===== config.mk =====
export PLATFORM = ihp-sg13g2
export DESIGN_NAME = btn_debounce
export DESIGN_NICKNAME = d
export VERILOG_FILES = /design/src/rtl/btn_debounce_pkg.sv /design/src/rtl/btn_debounce_ch.sv /design/src/rtl/btn_debounce.sv
export SDC_FILE = /design/constraint.sdc
export NUM_CORES = 1
export LEC_CHECK = 0
export BUFFER_PORTS_ARGS = -buffer_cell sg13g2_buf_2
export CORE_UTILIZATION = 41
export DETAILED_ROUTE_END_ITERATION = 12
export PLACE_DENSITY = 0.63
export SLEW_MARGIN = 40
export SYNTH_ARGS = -nofsm -noshare
export SYNTH_HDL_FRONTEND = slang
export SYNTH_SLANG_ARGS = --single-unit
export TNS_END_PERCENT = 20

===== constraint.sdc =====
create_clock -name clk_sys -period 3.1 [get_ports clk_sys]
set_clock_uncertainty 0.15 [all_clocks]
set_input_delay 0.31 -clock clk_sys [delete_from_list [all_inputs] [get_ports clk_sys]]
set_output_delay 0.31 -clock clk_sys [all_outputs]
set_load 0.05 [all_outputs]

===== src/rtl/btn_debounce_pkg.sv =====
// Board-level constants shared by the button front end and its users.
package btn_debounce_pkg;

    localparam int unsigned NUM_BTN = 2;
    localparam logic [NUM_BTN-1:0] BTN_RST_LVL = '0;
    localparam int unsigned CLK_SYS_HZ = 25_000_000;

endpackage


===== src/rtl/btn_debounce_ch.sv =====
// One button channel: 2-FF synchronizer, stability counter, level and edge pulses.
module btn_debounce_ch #(
    parameter int unsigned DEB_TICKS = 16,
    parameter logic        RST_LVL   = 1'b0
) (
    input  logic clk_i,
    input  logic rst_ni,
    input  logic tick_i,
    input  logic btn_i,
    output logic level_o,
    output logic rise_o,
    output logic fall_o
);

    localparam int unsigned CntW = $clog2(DEB_TICKS + 1);
    localparam logic [CntW-1:0] CntMax = CntW'(DEB_TICKS - 1);

    logic            s1_q, s2_q;
    logic            level_q, level_d;
    logic            rise_q, rise_d;
    logic            fall_q, fall_d;
    logic [CntW-1:0] cnt_q, cnt_d;

    // Any sample matching the current level discards partial progress.
    always_comb begin
        level_d = level_q;
        cnt_d   = cnt_q;
        rise_d  = 1'b0;
        fall_d  = 1'b0;
        if (s2_q == level_q) begin
            cnt_d = '0;
        end else if (tick_i) begin
            if (cnt_q == CntMax) begin
                level_d = s2_q;
                cnt_d   = '0;
                rise_d  = s2_q;
                fall_d  = ~s2_q;
            end else begin
                cnt_d = cnt_q + 1'b1;
            end
        end
    end

    always_ff @(posedge clk_i or negedge rst_ni) begin
        if (!rst_ni) begin
            s1_q    <= RST_LVL;
            s2_q    <= RST_LVL;
            level_q <= RST_LVL;
            cnt_q   <= '0;
            rise_q  <= 1'b0;
            fall_q  <= 1'b0;
        end else begin
            s1_q    <= btn_i;
            s2_q    <= s1_q;
            level_q <= level_d;
            cnt_q   <= cnt_d;
            rise_q  <= rise_d;
            fall_q  <= fall_d;
        end
    end

    assign level_o = level_q;
    assign rise_o  = rise_q;
    assign fall_o  = fall_q;

endmodule


===== src/rtl/btn_debounce.sv =====
// Multi-channel button synchronizer/debouncer: shared tick prescaler plus per-channel logic.
module btn_debounce
    import btn_debounce_pkg::*;
#(
    parameter int unsigned       NUM_CH    = NUM_BTN,
    parameter int unsigned       DEB_TICKS = 16,
    parameter int unsigned       TICK_DIV  = CLK_SYS_HZ / 1000,
    parameter logic [NUM_CH-1:0] RST_LVL   = NUM_CH'(BTN_RST_LVL)
) (
    input  logic              clk_sys,
    input  logic              rst_sys_n,
    input  logic [NUM_CH-1:0] btn_i,
    output logic [NUM_CH-1:0] level_o,
    output logic [NUM_CH-1:0] rise_o,
    output logic [NUM_CH-1:0] fall_o
);

    logic tick;

    if (TICK_DIV == 1) begin : g_no_div
        assign tick = 1'b1;
    end else begin : g_div
        localparam int unsigned DivW = $clog2(TICK_DIV);
        localparam logic [DivW-1:0] DivMax = DivW'(TICK_DIV - 1);

        logic [DivW-1:0] div_q, div_d;

        always_comb begin
            div_d = (div_q == DivMax) ? '0 : div_q + 1'b1;
        end

        always_ff @(posedge clk_sys or negedge rst_sys_n) begin
            if (!rst_sys_n) begin
                div_q <= '0;
            end else begin
                div_q <= div_d;
            end
        end

        assign tick = (div_q == DivMax);
    end

    for (genvar i = 0; i < NUM_CH; i++) begin : g_ch
        btn_debounce_ch #(
            .DEB_TICKS(DEB_TICKS),
            .RST_LVL  (RST_LVL[i])
        ) u_ch (
            .clk_i  (clk_sys),
            .rst_ni (rst_sys_n),
            .tick_i (tick),
            .btn_i  (btn_i[i]),
            .level_o(level_o[i]),
            .rise_o (rise_o[i]),
            .fall_o (fall_o[i])
        );
    end

endmodule

===== ihp-sg13g2_excerpts/config.mk =====
# From ihp-sg13g2/config.mk (excerpt)
# The design's config.mk overrides what is set with ?=.
export DONT_USE_CELLS += \
sg13g2_lgcp_1 \
sg13g2_sighold \
sg13g2_slgcp_1 \
sg13g2_dfrbp_2
export IO_PLACER_V ?= Metal2
export IO_PLACER_H ?= Metal3
export CORE_MARGIN ?= 17.5
export PLACE_DENSITY ?= 0.65
export MIN_ROUTING_LAYER    ?= Metal2
export MAX_ROUTING_LAYER    ?= Metal5

===== ihp-sg13g2_excerpts/tech.lef =====
# From ihp-sg13g2/lef/sg13g2_tech.lef (excerpt)
LAYER Metal1
  TYPE ROUTING ;
  DIRECTION HORIZONTAL ;
  PITCH 0.42 ;
  WIDTH 0.16 ;
END Metal1
LAYER Metal2
  TYPE ROUTING ;
  DIRECTION VERTICAL ;
  PITCH 0.48 ;
  WIDTH 0.20 ;
END Metal2
LAYER Metal3
  TYPE ROUTING ;
  DIRECTION HORIZONTAL ;
  PITCH 0.42 ;
  WIDTH 0.20 ;
END Metal3
LAYER Metal4
  TYPE ROUTING ;
  DIRECTION VERTICAL ;
  PITCH 0.48 ;
  WIDTH 0.20 ;
END Metal4
LAYER Metal5
  TYPE ROUTING ;
  DIRECTION HORIZONTAL ;
  PITCH 0.42 ;
  WIDTH 0.20 ;
END Metal5
# From ihp-sg13g2/lef/sg13g2_stdcell.lef (excerpt)
SITE CoreSite
  CLASS CORE ;
  SIZE 0.48 BY 3.78 ;
END CoreSite

===== ihp-sg13g2_excerpts/setRC.tcl =====
# From ihp-sg13g2/setRC.tcl (excerpt)
# kohm/um and pF/um, for estimates until the routed wires are extracted.
set_layer_rc -layer Metal2 -resistance 2.53519E-03 -capacitance 1.69121E-04
set_layer_rc -layer Metal3 -resistance 1.54329E-03 -capacitance 1.82832E-04
set_layer_rc -layer Metal4 -resistance 6.31424E-04 -capacitance 1.66454E-04
set_layer_rc -layer Metal5 -resistance 6.84051E-04 -capacitance 8.57431E-05
set_wire_rc -signal -resistance 2.07259E-03 -capacitance 1.73072E-04
set_wire_rc -clock -resistance 2.48603E-03 -capacitance 1.44812E-04

===== ihp-sg13g2_excerpts/cells.lib =====
/* Parts of the Liberty data used for synthesis and timing (excerpt, values as in the source).
   Cells: for some kinds of gate, the type with the most instances after synthesis of run 1. Some
   cells of the worst setup path after layout of run 1 are included. Delay tables are given for some
   arcs of that path, cut to the rows and columns near its slews and loads. Of an arc's conditions,
   only those that set its delay on the path are kept. Everything else is left out. */
/* ihp-sg13g2/lib/sg13g2_stdcell_typ_1p20V_25C.lib */
library (sg13g2_stdcell_typ_1p20V_25C) {
  delay_model : table_lookup;
  capacitive_load_unit (1,pf);
  leakage_power_unit : "1pW";
  time_unit : "1ns";
  voltage_unit : "1V";
  nom_temperature : 25;
  nom_voltage : 1.2;
  operating_conditions (sg13g2_stdcell_typ_1p20V_25C) {
    process : 1;
    temperature : 25;
    voltage : 1.2;
  }
  lu_table_template (TIMING_DELAY_7x7ds1) {
    variable_1 : input_net_transition;
    variable_2 : total_output_net_capacitance;
  }
  cell (sg13g2_dfrbpq_1) {
    area : 48.9888;
    cell_leakage_power : 510.516;
    pin (Q) {
      direction : "output";
      function : "IQ";
      max_capacitance : 0.3;
      timing () {
        related_pin : "CLK";
        timing_sense : non_unate;
        timing_type : rising_edge;
        cell_rise (TIMING_DELAY_7x7ds1) {
          index_1 ("0.0186, 0.0966");
          index_2 ("0.001, 0.0234");
          values ( \
            "0.156312, 0.221556", \
            "0.193883, 0.259702" \
          );
        }
      }
    }
    pin (CLK) {
      direction : "input";
      capacitance : 0.00276968;
      rise_capacitance : 0.00296935;
      fall_capacitance : 0.00253673;
    }
    pin (D) {
      direction : "input";
      capacitance : 0.00141962;
      rise_capacitance : 0.00140953;
      fall_capacitance : 0.00142972;
    }
    pin (RESET_B) {
      direction : "input";
      capacitance : 0.00508666;
      rise_capacitance : 0.00509659;
      fall_capacitance : 0.00507838;
    }
    ff (IQ,IQN) {
      clear : "RESET_B'";
      clocked_on : "CLK";
      next_state : "D";
    }
  }
  cell (sg13g2_mux2_1) {
    area : 18.144;
    pin (X) {
      direction : "output";
      function : "(!S*A0)+(S*A1)";
      max_capacitance : 0.3;
      timing () {
        related_pin : "S";
        timing_sense : negative_unate;
        timing_type : combinational;
        when : "(A0 * !A1)";
        cell_fall (TIMING_DELAY_7x7ds1) {
          index_1 ("0.0966, 0.174, 0.3294, 0.6408");
          index_2 ("0.001, 0.0234");
          values ( \
            "0.171992, 0.237997", \
            "0.193266, 0.259153", \
            "0.223782, 0.289763", \
            "0.268417, 0.334422" \
          );
        }
      }
    }
    pin (A0) {
      direction : "input";
      capacitance : 0.00278055;
      rise_capacitance : 0.00282301;
      fall_capacitance : 0.00273808;
    }
    pin (A1) {
      direction : "input";
      capacitance : 0.00288461;
      rise_capacitance : 0.0029269;
      fall_capacitance : 0.00284232;
    }
    pin (S) {
      direction : "input";
      capacitance : 0.00505031;
      rise_capacitance : 0.00509659;
      fall_capacitance : 0.00500403;
    }
  }
  cell (sg13g2_nand2_1) {
    area : 7.2576;
    cell_leakage_power : 81.2456;
    pin (Y) {
      direction : "output";
      function : "!(A*B)";
      max_capacitance : 0.3;
    }
    pin (A) {
      direction : "input";
      capacitance : 0.00288593;
      rise_capacitance : 0.00292764;
      fall_capacitance : 0.00284422;
    }
    pin (B) {
      direction : "input";
      capacitance : 0.00297812;
      rise_capacitance : 0.00309603;
      fall_capacitance : 0.0028602;
    }
  }
  cell (sg13g2_nand3_1) {
    area : 9.072;
    pin (Y) {
      direction : "output";
      function : "!(A*B*C)";
      max_capacitance : 0.3;
      timing () {
        related_pin : "A";
        timing_sense : negative_unate;
        timing_type : combinational;
        cell_fall (TIMING_DELAY_7x7ds1) {
          index_1 ("0.0966, 0.174");
          index_2 ("0.0234, 0.039");
          values ( \
            "0.217081, 0.310674", \
            "0.252329, 0.347774" \
          );
        }
      }
    }
    pin (A) {
      direction : "input";
      capacitance : 0.00287977;
      rise_capacitance : 0.00291574;
      fall_capacitance : 0.0028438;
    }
    pin (B) {
      direction : "input";
      capacitance : 0.00300949;
      rise_capacitance : 0.00311491;
      fall_capacitance : 0.00290407;
    }
    pin (C) {
      direction : "input";
      capacitance : 0.00297917;
      rise_capacitance : 0.00310025;
      fall_capacitance : 0.00285809;
    }
  }
  cell (sg13g2_nor2_1) {
    area : 7.2576;
    cell_leakage_power : 82.9235;
    pin (Y) {
      direction : "output";
      function : "!(A+B)";
      max_capacitance : 0.3;
    }
    pin (A) {
      direction : "input";
      capacitance : 0.00304068;
      rise_capacitance : 0.00301218;
      fall_capacitance : 0.00306918;
    }
    pin (B) {
      direction : "input";
      capacitance : 0.00291906;
      rise_capacitance : 0.00299277;
      fall_capacitance : 0.00284534;
    }
  }
  cell (sg13g2_nor4_1) {
    area : 10.8864;
    pin (Y) {
      direction : "output";
      function : "!(A+B+C+D)";
      max_capacitance : 0.3;
      timing () {
        related_pin : "B";
        timing_sense : negative_unate;
        timing_type : combinational;
        cell_rise (TIMING_DELAY_7x7ds1) {
          index_1 ("0.174, 0.3294");
          index_2 ("0.001, 0.0234");
          values ( \
            "0.152795, 0.425111", \
            "0.176436, 0.465207" \
          );
        }
      }
    }
    pin (A) {
      direction : "input";
      capacitance : 0.00298675;
      rise_capacitance : 0.0029524;
      fall_capacitance : 0.00302109;
    }
    pin (B) {
      direction : "input";
      capacitance : 0.003003;
      rise_capacitance : 0.00299387;
      fall_capacitance : 0.00301212;
    }
    pin (C) {
      direction : "input";
      capacitance : 0.00297233;
      rise_capacitance : 0.00298617;
      fall_capacitance : 0.00295848;
    }
    pin (D) {
      direction : "input";
      capacitance : 0.00283259;
      rise_capacitance : 0.00292446;
      fall_capacitance : 0.00274073;
    }
  }
  cell (sg13g2_xnor2_1) {
    area : 14.5152;
    cell_leakage_power : 194.767;
    pin (Y) {
      direction : "output";
      function : "!(A^B)";
      max_capacitance : 0.3;
    }
    pin (A) {
      direction : "input";
      capacitance : 0.00562179;
      rise_capacitance : 0.00565498;
      fall_capacitance : 0.0055886;
    }
    pin (B) {
      direction : "input";
      capacitance : 0.00508831;
      rise_capacitance : 0.00510961;
      fall_capacitance : 0.00506701;
    }
  }
}

---- Yosys cells after proc, flatten, opt, wreduce, memory -nomap -nowiden ----
Cells that the tools add are included.
word-level totals
  bits in writable memories ............... 0
  bits in latches ......................... 0
  register bits ........................... 35
  logic and storage cells ................. 48
  memories kept ........................... 0
  bits in read-only memories .............. 0
  input port bits ......................... 4
  output and inout bits ................... 6
cells by class
  eq/ne operators ......................... 5
  bitwise logic cells ..................... 4
  add/subtract/negate cells ............... 3
  mux-type cells .......................... 19
  divide/modulo/power cells ............... 0
  shift-type cells ........................ 0
  magnitude comparators ................... 0
  reduce and logical (&&, ||, !) cells .... 4
  $mul .................................... 0
operators by type and width
  kind                                                  count
  two-way mux 5 bit                                     6
  adder 15 x 1 -> 15 bit (second input constant)        1
  equality test 15 bit (second input constant)          1
  two-way mux 15 bit                                    1
  two-way mux 1 bit                                     12
  adder 5 x 1 -> 5 bit (second input constant)          2
  equality test 5 x 4 -> 1 bit (second input constant)  2
  AND reduction 3 bit                                   2
  NOT 1 bit                                             4
  nonzero test 2 bit                                    2
  equality test 1 bit                                   2

---- Logic depth before layout (Yosys ltp) ----
Gate-level depths: netlist of run 1.
  depth in word-level cells ............... 4
  gate-level depth with buffers ........... 4
  mapped depth without buffers ............ 4

---- Cells and area by module ----
A second synthesis of run 1 with hierarchy kept.
second synthesis, totals
  cells, all modules ...................... 123
  area, all modules ....................... 2652.7 µm²
modules (own cells, without submodules)
  module           times used  cells an instance  seq. area each (µm²)  area an instance (µm²)
  btn_debounce_ch  2           30                 489.9                 700.4
  btn_debounce     1           63                 734.8                 1251.9

---- Worst setup path after synthesis of run 1 ----
OpenSTA, ideal clock, no wires.
  kind .................................... register to register
  start point ............................. register g_div.div_q[0]
  end point ............................... register g_ch[1].u_ch.cnt_q[3]
  arrival ................................. 0.942 ns
  clock period less this slack ............ 1.214 ns
  stages on the path, launching flop included .. 5
  buffers on the path ..................... 0
  setup time .............................. 0.122 ns
  setup slack ............................. 1.886 ns
  data required time ...................... 2.828 ns
  path through ............................ dfrbpq_1 -> and3_1 -> nand3_1 -> nor4_1 -> mux2_1
on the way
  longest elaborated chain between the ends .. 2
ends and longest elaborated chain
  element                              line                   RTL
  from (decl)                          btn_debounce.sv:26     logic [DivW-1:0] div_q, div_d;
  from (signal assigned)               btn_debounce.sv:36     div_q <= div_d;
  equality test 15 bit                 btn_debounce.sv:40     assign tick = (div_q == DivMax);
  nonzero test 2 bit (no source line)  -
  to (signal assigned)                 btn_debounce_ch.sv:56  cnt_q <= cnt_d;
  to (decl)                            btn_debounce_ch.sv:22  logic [CntW-1:0] cnt_q, cnt_d;
Every way passes these cells.
A chain may end at the register's enable or synchronous reset.

---- Worst setup path after layout of run 1 ----
Ends and elaborated chain as after synthesis.

---- The excerpt's cells in the synthesized netlist of run 1 ----
cells by type
  cell                           count  area (µm²)
  dfrbpq_1                       35     1714.6
  nor2_1                         15     108.9
  xnor2_1                        13     188.7
  nand2_1                        12     87.1
  mux2_1                         9      163.3
  nand3_1                        9      81.6
  nor4_1                         4      43.5
  types not in the excerpt (14)  60     558.8
  total                          157    2946.6

---- Worst setup path after layout of run 1, arc by arc ----
Loads are pin plus wire capacitance. Wire resistance can move a delay away from a plain table lookup.
launch
  kind .................................... register to register
  clock arrival at the launching flip-flop .. 0.2157 ns
arcs
  cell      pins      edge in and out  input wire delay (ns)  input transition (ns)  load capacitance (pF)  arc delay (ns)  arrival at the output (ns)
  dfrbpq_1  CLK -> Q  rise -> rise     0.0000                 0.0397                 0.0210                 0.2248          0.4405
  and3_1    B -> X    rise -> rise     0.0002                 0.0925                 0.0239                 0.2056          0.6462
  nand3_1   A -> Y    rise -> fall     0.0003                 0.1087                 0.0291                 0.2564          0.9030
  nor4_1    B -> Y    fall -> rise     0.0007                 0.2569                 0.0075                 0.2465          1.1502
  mux2_1    S -> X    rise -> fall     0.0001                 0.2094                 0.0028                 0.2056          1.3559
at the end point
  arrival ................................. 1.3559 ns
  data required time ...................... 3.0493 ns
  setup slack ............................. 1.6934 ns

==> results.ini, run 1 <==
[status]
status=completed

[clocking]
htreeDepth=3
insertion_delay_ns=0.22
cts_tree=done
path_clk_slew_ns=0.04
cts_buffers=9
cts_sinks=35
cts-root-buf=buf_4
cts.repair.resized=0
clk_path_buf_depth=2

[critical_path]
critical_path_arrival_ns=1.36
ff2ff_setup_slack_ns=1.69
path_depth=4
r2r_start=g_div.div_q[0]
path_class=reg2reg
required_ns=3.05
reg2regPathDepth=4
critPathMaxFanout=6
crit_chain=and3_1, nand3_1, nor4_1, mux2_1
r2r_end=g_ch[1].u_ch.cnt_q[3]
cp_slowest_cell=nand3_1
slowest_delay_ns=0.26
start_kind=register
critical_path.top_delay_family=simple AND/OR/NAND/NOR gates
critPathBufInv=0
end_kind=register

[final_layout]
stdcell_area_sq_mm=0.00321
final_cells=181
antenna_cells=0
fin_nets=182
syn_to_final_growth_pct=8.99
drive_above_1_share_pct=12.2

[synthesis]
synthTopCellsByArea=dfrbpq_1 58%, xnor2_1 6.4%, mux2_1 5.5%
yosys.area.top_type=dfrbpq_1
ys_types=21
synthMuxAreaShare_pct=5.54
synth_compound_area_share_pct=2.16
synth_xor_area_share_pct=8.37
yosys_warnings=1
avgSynthCellArea_sq_um=18.8
synth_area_sq_mm=0.00295
synth_seq_area_share_pct=58.2
synth_comb_area_leader=simple AND/OR/NAND/NOR gates
netlist.area_leader.share_pct=58.2
ys_ff_latch=35
synth_common_cells=35 x dfrbpq_1, 15 x nor2_1, 13 x xnor2_1
synth_most_common_cell=dfrbpq_1
synth_flop_cell=dfrbpq_1
syn_inst=157
yosys.area_share.simple_pct=22.4
synth_fp_nets=161

[power_and_ir_drop]
power.leakage_uw=0.253
pwr-share-clk_pct=26.0
switching_share_pct=13.9
pwr-share-seq_pct=72.4
p_switching_uw=116
internal_power_uw=721
p_per_area_mw_per_mm2=261
power_frac_comb_pct=1.6
ir_drop_v=0.00325

[sta]
hold_ws_ns=0.0451
setup-tns-final_ns=0
rsz0062_at_grt=no
worst_slack_ns=1.69
hold_viol=0
worst_slew_pin_slew_ns=0.328
setup_viol=0
fanout_violations=0
timing.final.crit_period_ns=1.41
finalCritPeriodShare_pct=45.4
max_clock_freq_mhz=711
slew_violations=0
max_slew_margin_pct=86.9

[grt]
grt_pass1_vias=1129
grt.total_usage_pct=4.41
grt_overflow=0
antenna_found_initial=0
grt_pass1_wl_um=6790
grt_start_max_net_pins=9

[drt]
routed.top_layer=Metal4
routedWlPerCell_um=21.8
drt_iter0_markers=104
firstDrtPassIters=4
dr_wl_metal4_um=57
viasPerCell=6.15
vias=1114
totalWireLength_um=3950
drt-metal2-wl_um=2190
wl_metal3_um=1710
ant_nets=0
route.detailed.drc=0

[floorplan]
die_w_um=120
die_height_um=120
core_sq_mm=0.00703
rows=22
io_pins=10
tap_cells=0
start_util_pct=41.9
dieArea_sq_mm=0.0143

[worst_hold_path]
hold-path-cell-count=0
hold_path_class=reg2reg
worstHoldEndpoint=g_ch[0].u_ch.s2_q
min_from=g_ch[0].u_ch.s1_q

[placed_design]
place_congestion=0.448
dp_slack_ns=1.68
place.port_buffers=9
dpl_cell_area_sq_mm=0.00302
dp.cells=165
dp_hpwl_um=2830

[run]
cap_violations=0

==> worst reg2reg max path: stages, from the launching register on <==
cell and delay, ns:
dfrbpq_1 0.22, and3_1 0.21, nand3_1 0.26, nor4_1 0.25, mux2_1 0.21
==> power groups by stage <==
stage | sequential, uW | combinational [uW] | clock [uW]
after global placement | 613 | 11.3 | 0
final | 606 | 13.2 | 218
after CTS | 606 | 11.9 | 225
after detailed placement | 613 | 11.7 | 0
after global routing | 606 | 14.5 | 246
after floorplan | 613 | 2.95 | 0
==> layout make-up <==
| class | instances | area, sq um |
|---|---|---|
| inverters | 10 | 54.4 |
| fillers | 408 | 3810 |
| clock buffers | 9 | 131 |
| flip-flops and latches | 35 | 1710 |
| multi-input cells | 106 | 1130 |
| clock inverters | 5 | 27.2 |
| repair buffers | 16 | 151 |
==> kinds of logic (layout without fill, tap and decap cells) <==
kind of cell              after synthesis  count (layout)
buffers and inverters                  16              40
muxes                                   9               9
xor gates and xnor gates               17              17
and+or+nand+nor                        73              73
AOI/OAI and AO/OA                       7               7
DFF                                    35              35
==> flip-flops by register name, summed over array words and instances, names as in the netlist <==
| name | cells |
|---|---|
| g_div.div_q | 15 |
| g_ch.u_ch.cnt_q | 10 |
| g_ch.u_ch.fall_o | 2 |
| g_ch.u_ch.level_o | 2 |
| g_ch.u_ch.rise_o | 2 |
| g_ch.u_ch.s1_q | 2 |
| g_ch.u_ch.s2_q | 2 |
==> per-layer routing <==
| metal | track usage [%] | vias up |
|---|---|---|
| Metal1 | - | 600 |
| Metal2 | 11.1 | 498 |
| Metal3 | 7.02 | 16 |
| Metal4 | 0 | 0 |
| Metal5 | 0 | - |
==> worst max-delay path by stage <==
| stage | startpoint | endpoint | slack, ns |
|---|---|---|---|
| floorplan | g_div.div_q[0] | g_ch[1].u_ch.cnt_q[3] | 1.89 |
| global placement | rst_sys_n | g_ch[0].u_ch.fall_o | 1.72 |
| detailed placement | rst_sys_n | g_ch[0].u_ch.s1_q | 1.68 |
| CTS | g_div.div_q[0] | g_ch[1].u_ch.cnt_q[3] | 1.71 |
| global route | g_div.div_q[0] | g_ch[1].u_ch.cnt_q[3] | 1.59 |
| finish | g_div.div_q[0] | g_ch[1].u_ch.cnt_q[3] | 1.69 |
==> layout by cell type, fill, tap and decap left out <==
cell and instances:
dfrbpq_1 35, nor2_1 15, inv_1 15, xnor2_1 13, nand2_1 12, nor3_1 12, nand3_1 9, mux2_1 9
buf_4 9, buf_2 9, and2_1 7, nand4_1 5, a21oi_1 5, buf_1 5, nor4_1 4, xor2_1 4
and3_1 3, nor2_2 2, o21ai_1 2, dlygate4sd3_1 2, and2_2 1, nor2b_2 1, and4_1 1, or4_1 1
==> through the flow <==
stage	util, %	power (uW)
6_report	45.7	838
5_1_grt	45.7	866
4_1_cts	45.2	843
3_5_place_dp	43.0	625
3_3_place_gp	43.0	625
2_1_floorplan	-	616
==> timing repair <==
action                                  in CTS  in global routing
hold endpoints to repair                     0                  2
endpoints found under the setup margin       0                  0
hold buffers                                 0                  2
setup buffers                                0                  0
Note: power is estimated with default switching activity, not from simulation.
==> run 2, diff against run 1 <==
==> constraint.sdc (replaced) <==
create_clock -name clk_sys -period 1.3 [get_ports clk_sys]
set_clock_uncertainty 0.15 [all_clocks]
set_input_delay 0.13 -clock clk_sys [delete_from_list [all_inputs] [get_ports clk_sys]]
set_output_delay 0.13 -clock clk_sys [all_outputs]
set_load 0.05 [all_outputs]
==> results.ini, run 2 (synthesized netlist as in run 1, its figures left out) <==
[power_and_ir_drop]
power_frac_comb_pct=1.7  ; about the same
total_power_uw=1990  ; +140%
power.leakage_uw=0.242  ; -4.3%
internal_power_uw=1720  ; +140%
p_switching_uw=270  ; +130%
p_per_area_mw_per_mm2=593  ; +130%
pwr-share-clk_pct=25.7  ; -0.3 points
ir_drop_v=0.00302  ; -6.8%
switching_share_pct=13.6  ; -0.33 points
pwr-share-seq_pct=72.6  ; +0.2 points

[floorplan]
die_height_um=120  ; unchanged
tap_cells=0  ; unchanged
start_util_pct=41.9  ; unchanged
dieArea_sq_mm=0.0143  ; unchanged
core_sq_mm=0.00703  ; unchanged
io_pins=10  ; unchanged
rows=22  ; unchanged
die_w_um=120  ; unchanged

[clocking]
clk_path_buf_depth=2  ; unchanged
cts_tree=done
htreeDepth=3  ; unchanged
insertion_delay_ns=0.22  ; about the same
cts-root-buf=buf_4
path_clk_slew_ns=0.04  ; about the same
cts_buffers=9  ; unchanged
cts_sinks=35  ; unchanged

[status]
status=completed

[critical_path]
reg2regPathDepth=5  ; +1
path_class=reg2reg
end_kind=register
ff2ff_setup_slack_ns=0.05  ; -1.64 ns
required_ns=1.26  ; -1.79 ns
start_kind=register
r2r_end=g_ch[1].u_ch.cnt_q[3]
critPathMaxFanout=6  ; unchanged
critical_path_arrival_ns=1.21  ; -0.15 ns
r2r_start=g_div.div_q[7]
critPathLaunch=g_div.div_q[7]
critPathCapture=g_ch[1].u_ch.cnt_q[3]

[final_layout]
largest_register=g_div.div_q
stdcell_area_sq_mm=0.00336  ; +4.6%
syn_to_final_growth_pct=14.0
antenna_cells=0  ; unchanged
final_common_cell=dfrbpq_1
fin_nets=197  ; +8.2%
largest_reg_flops=15  ; unchanged
final_cell_mix=35 x dfrbpq_1, 17 x buf_1, 15 x inv_1, 14 x nor2_1, 13 x xnor2_1
top_regs=g_div.div_q (15), g_ch.u_ch.cnt_q (10)
drive_above_1_share_pct=13.8  ; +1.6 points
final_cells=196  ; +8.3%

[drt]
drt_iter0_markers=81  ; -22%
firstDrtPassIters=6  ; +2
totalWireLength_um=4200  ; +6.3%
vias=1154  ; +3.6%
route.detailed.drc=0  ; unchanged
ant_nets=0  ; unchanged
routedWlPerCell_um=21.4  ; -1.8%
viasPerCell=5.89  ; -4.3%

[placed_design]
dp_hpwl_um=3070  ; +8.4%
dpl_cell_area_sq_mm=0.00312  ; +3.1%
dp.cells=178  ; +7.9%
place_congestion=0.448  ; +0.11%
place.port_buffers=9  ; unchanged

[run]
cap_violations=0  ; unchanged

[sta]
max_clock_freq_mhz=800  ; +13%
setup-tns-final_ns=0  ; unchanged
max_slew_margin_pct=90.0  ; +3.0 points
worst_slew_pin_slew_ns=0.252  ; -0.0763 ns
fanout_violations=0  ; unchanged
timing.final.crit_period_ns=1.25  ; -0.157 ns
setup_viol=0  ; unchanged
hold_viol=0  ; unchanged
slew_violations=0  ; unchanged
finalCritPeriodShare_pct=96.1  ; +51 points

[grt]
antenna_found_initial=0  ; unchanged
grt.total_usage_pct=4.44  ; +0.029 points
grt_pass1_vias=1111  ; -1.6%
grt_pass1_wl_um=6670  ; -1.8%
grt_overflow=0  ; unchanged
grt_start_max_net_pins=9  ; unchanged

[worst_hold_path]
hold_path_class=reg2reg

[run 2: changes by cell type in the layout (fill, tap and decap cells not counted)]
cell	change
buf_1	+12
buf_2	+1
buf_4	+1
dlygate4sd3_1	+1
nor2_1	-1
nor2_2	+1
nor3_1	-1
nor3_2	+1
nor4_1	-1
nor4_2	+1
[run 2: worst min path at each step]
stage / start / to / slack, ns / cells after the start
2_1_floorplan: btn_i[0] / g_ch[0].u_ch.s1_q / 0.01 / 0
3_3_place_gp: g_ch[1].u_ch.s1_q / g_ch[1].u_ch.s2_q / 0.03 / 0
3_5_place_dp: g_ch[1].u_ch.s1_q / g_ch[1].u_ch.s2_q / 0.03 / 0
4_1_cts: g_ch[1].u_ch.s1_q / g_ch[1].u_ch.s2_q / 0.05 / 0
5_1_grt: g_ch[1].u_ch.s1_q / g_ch[1].u_ch.s2_q / 0.05 / 0
6_report: g_ch[1].u_ch.s1_q / g_ch[1].u_ch.s2_q / 0.04 / 0
[run 2: metrics by stage]
step / worst slack, ns / hold WS [ns] / util (%)
2_1_floorplan: 0.0863 / 0.0122 / -
3_3_place_gp: 0.0266 / 0.0348 / 44.3
3_5_place_dp: 0.0104 / 0.0342 / 44.3
4_1_cts: 0.00126 / 0.0452 / 47.3
5_1_grt: -0.0185 / 0.0508 / 47.8
6_report: 0.0502 / 0.0448 / 47.8
[run 2: layout make-up]
class | count | area [sq um]
clock buffers | 9 | 131
clock inverters | 5 | 27.2
fillers | 416 | 3670
inverters | 10 | 54.4
multi-input cells | 106 | 1160
flip-flops and latches | 35 | 1710
repair buffers | 31 | 278
[run 2: power groups by stage]
stage                     combinational (uW)  sequential (uW)  clock, uW
after global routing                    38.7             1440        579
final                                   33.8             1450        511
after global placement                  28.5             1460          0
after CTS                               35.0             1450        533
after floorplan                         7.02             1460          0
after detailed placement                29.5             1460          0
[run 2: worst max-delay path, stage by stage (launching register included)]
cell,delay [ns]
dfrbpq_1,0.22
and2_2,0.15
nand4_1,0.09
buf_1,0.15
nor4_2,0.19
mux2_1,0.19
[run 2: repair_timing]
action                     in CTS  in global routing
setup buffers                   0                  1
hold endpoints to repair        3                  0
setup endpoints to repair       0                  8
hold buffers                    3                  0
resized for setup               0                  4
[run 2: routing by layer]
layer   part of all wire [%]  routed length [um]  GRT usage [%]  vias up
Metal2                    58                2450           11.4      505
Metal5                 0.071                   3              0        -
Metal1                     -                   -              -      629
Metal4                   1.6                  66              0        2
Metal3                    40                1680           6.92       18
==> run 3, diff against run 2 <==
--- a/config.mk
+++ b/config.mk
@@ -8,6 +8,7 @@
 export BUFFER_PORTS_ARGS = -buffer_cell sg13g2_buf_2
 export CORE_UTILIZATION = 41
 export DETAILED_ROUTE_END_ITERATION = 12
+export GPL_TIMING_DRIVEN = 0
 export PLACE_DENSITY = 0.63
 export SLEW_MARGIN = 40
 export SYNTH_ARGS = -nofsm -noshare
==> results.ini, run 3 (synthesized netlist as in run 1, its figures left out) <==
[sta]
max_slew_margin_pct=89.5  ; -0.44 points
worst_slew_pin_slew_ns=0.263  ; +0.0110 ns
setup_viol=0  ; unchanged
finalCritPeriodShare_pct=98.4  ; +2.3 points
timing.final.crit_period_ns=1.28  ; +0.0293 ns
slew_violations=0  ; unchanged
fanout_violations=0  ; unchanged
hold_ws_ns=0.0450  ; +0.000223 ns
max_clock_freq_mhz=782  ; -2.3%
hold_viol=0  ; unchanged
rsz0062_at_grt=yes

[critical_path]
r2r_end=g_ch[0].u_ch.level_o
required_ns=1.26  ; about the same
critical_path_arrival_ns=1.23  ; +0.02 ns
start_kind=register
critPathMaxFanout=5  ; -1
r2r_start=g_div.div_q[5]
end_kind=register
path_class=reg2reg
ff2ff_setup_slack_ns=0.02  ; -0.03 ns
reg2regPathDepth=4  ; -1

[clocking]
htreeDepth=3  ; unchanged
clk_path_buf_depth=2  ; unchanged
path_clk_slew_ns=0.04  ; about the same
cts_buffers=9  ; unchanged
cts-root-buf=buf_4
cts_tree=done
cts_sinks=35  ; unchanged
insertion_delay_ns=0.22  ; about the same

[final_layout]
fillers=419  ; +0.72%
largest_register=g_div.div_q
syn_to_final_growth_pct=15.3
fin_nets=200  ; +1.5%
antenna_cells=0  ; unchanged
top_regs=g_div.div_q (15), g_ch.u_ch.cnt_q (10)
drive_above_1_share_pct=16.6  ; +2.8 points
final_cell_mix=32 x dfrbpq_1, 19 x buf_1, 15 x inv_1, 14 x nor2_1
largest_reg_flops=15  ; unchanged
final_common_cell=dfrbpq_1

[drt]
viasPerCell=5.91  ; +0.46%
drt_iter0_markers=76  ; -6.2%
ant_nets=0  ; unchanged
firstDrtPassIters=4  ; -2
routedWlPerCell_um=21.5  ; +0.51%
vias=1177  ; +2.0%
totalWireLength_um=4290  ; +2.0%
route.detailed.drc=0  ; unchanged
drt-metal2-wl_um=2460  ; +0.45%
dr_wl_metal4_um=113  ; +71%
wl_metal3_um=1710  ; +1.4%

[run]
cap_violations=0  ; unchanged

[placed_design]
place.port_buffers=9  ; unchanged
place_congestion=0.447  ; -0.25%
dp_hpwl_um=3010  ; -2.0%

[grt]
grt_overflow=0  ; unchanged
grt.total_usage_pct=4.64  ; +0.20 points
grt_pass1_wl_um=7130  ; +6.9%
grt_start_max_net_pins=9  ; unchanged
antenna_found_initial=0  ; unchanged
grt_pass1_vias=1203  ; +8.3%

[power_and_ir_drop]
power.leakage_uw=0.239  ; -1.3%
total_power_uw=2000  ; +0.53%
ir_drop_v=0.00395  ; +31%
p_per_area_mw_per_mm2=589  ; -0.60%

[floorplan]
tap_cells=0  ; unchanged
die_w_um=120  ; unchanged
rows=22  ; unchanged
start_util_pct=41.9  ; unchanged
core_sq_mm=0.00703  ; unchanged
die_height_um=120  ; unchanged
io_pins=10  ; unchanged
dieArea_sq_mm=0.0143  ; unchanged

[worst_hold_path]
min_from=g_ch[1].u_ch.s1_q
worstHoldEndpoint=g_ch[1].u_ch.s2_q
hold_path_class=reg2reg
hold-path-cell-count=0  ; unchanged

[status]
status=completed

## run 3: worst max-delay path by stage
stage                              start                    end  slack (ns)
after floorplan           g_div.div_q[0]  g_ch[1].u_ch.cnt_q[3]        0.09
after CTS                 g_div.div_q[5]   g_ch[0].u_ch.level_o       -0.03
final                     g_div.div_q[5]   g_ch[0].u_ch.level_o        0.02
after global routing      g_div.div_q[5]   g_ch[0].u_ch.level_o       -0.02
after global placement    g_div.div_q[0]  g_ch[1].u_ch.cnt_q[3]       -0.05
after detailed placement  g_div.div_q[0]  g_ch[1].u_ch.cnt_q[3]       -0.09
## run 3: critical path: stages (launching register included)
cell and delay, ns:
dfrbpq_2 0.21, nor2b_2 0.13, nand4_1 0.25, or4_1 0.28
mux2_1 0.15
## run 3: final cells by class
type	count	area, sq um	area share, %
sequential	35	1720	50.6
buffer	6	43.5	1.28
multi-input combinational	106	1160	34.0
clock buffer	9	131	3.84
timing repair buffer	28	267	7.85
clock inverter	5	27.2	0.801
inverter	10	54.4	1.60
## run 3: power breakdown
group | internal (uW) | switching (uW) | total, uW
Sequential | 1440 | 3.08 | 1450
Clock | 265 | 256 | 521
Combinational | 11.4 | 21.6 | 33.0
Total | 1720 | 281 | 2000
## run 3: repair_timing
item	4_1_cts	5_1_grt
setup endpoints to repair	11	17
hold buffers	2	0
setup buffers	2	9
pin swaps	3	4
endpoints found under the hold margin	2	0
resized for setup	2	5
## run 3: through the flow
stage / instances / instance area, sq um / TNS (ns) / util (%) / setup slack (ns)
floorplan: 157 / 2950 / 0 / - / 0.0863
global placement: 166 / 3030 / -0.135 / 43.1 / -0.0532
detailed placement: 172 / 3070 / -0.292 / 43.7 / -0.0932
CTS: 190 / 3300 / -0.0300 / 47.0 / -0.0300
global route: 199 / 3400 / -0.0168 / 48.4 / -0.0168
finish: 199 / 3400 / 0 / 48.4 / 0.0209
## run 3: metal layers
layer   GRT usage, %  share of wire, %
Metal5             0              0.19
Metal2          13.0                57
Metal4             0               2.6
Metal3          6.38                40
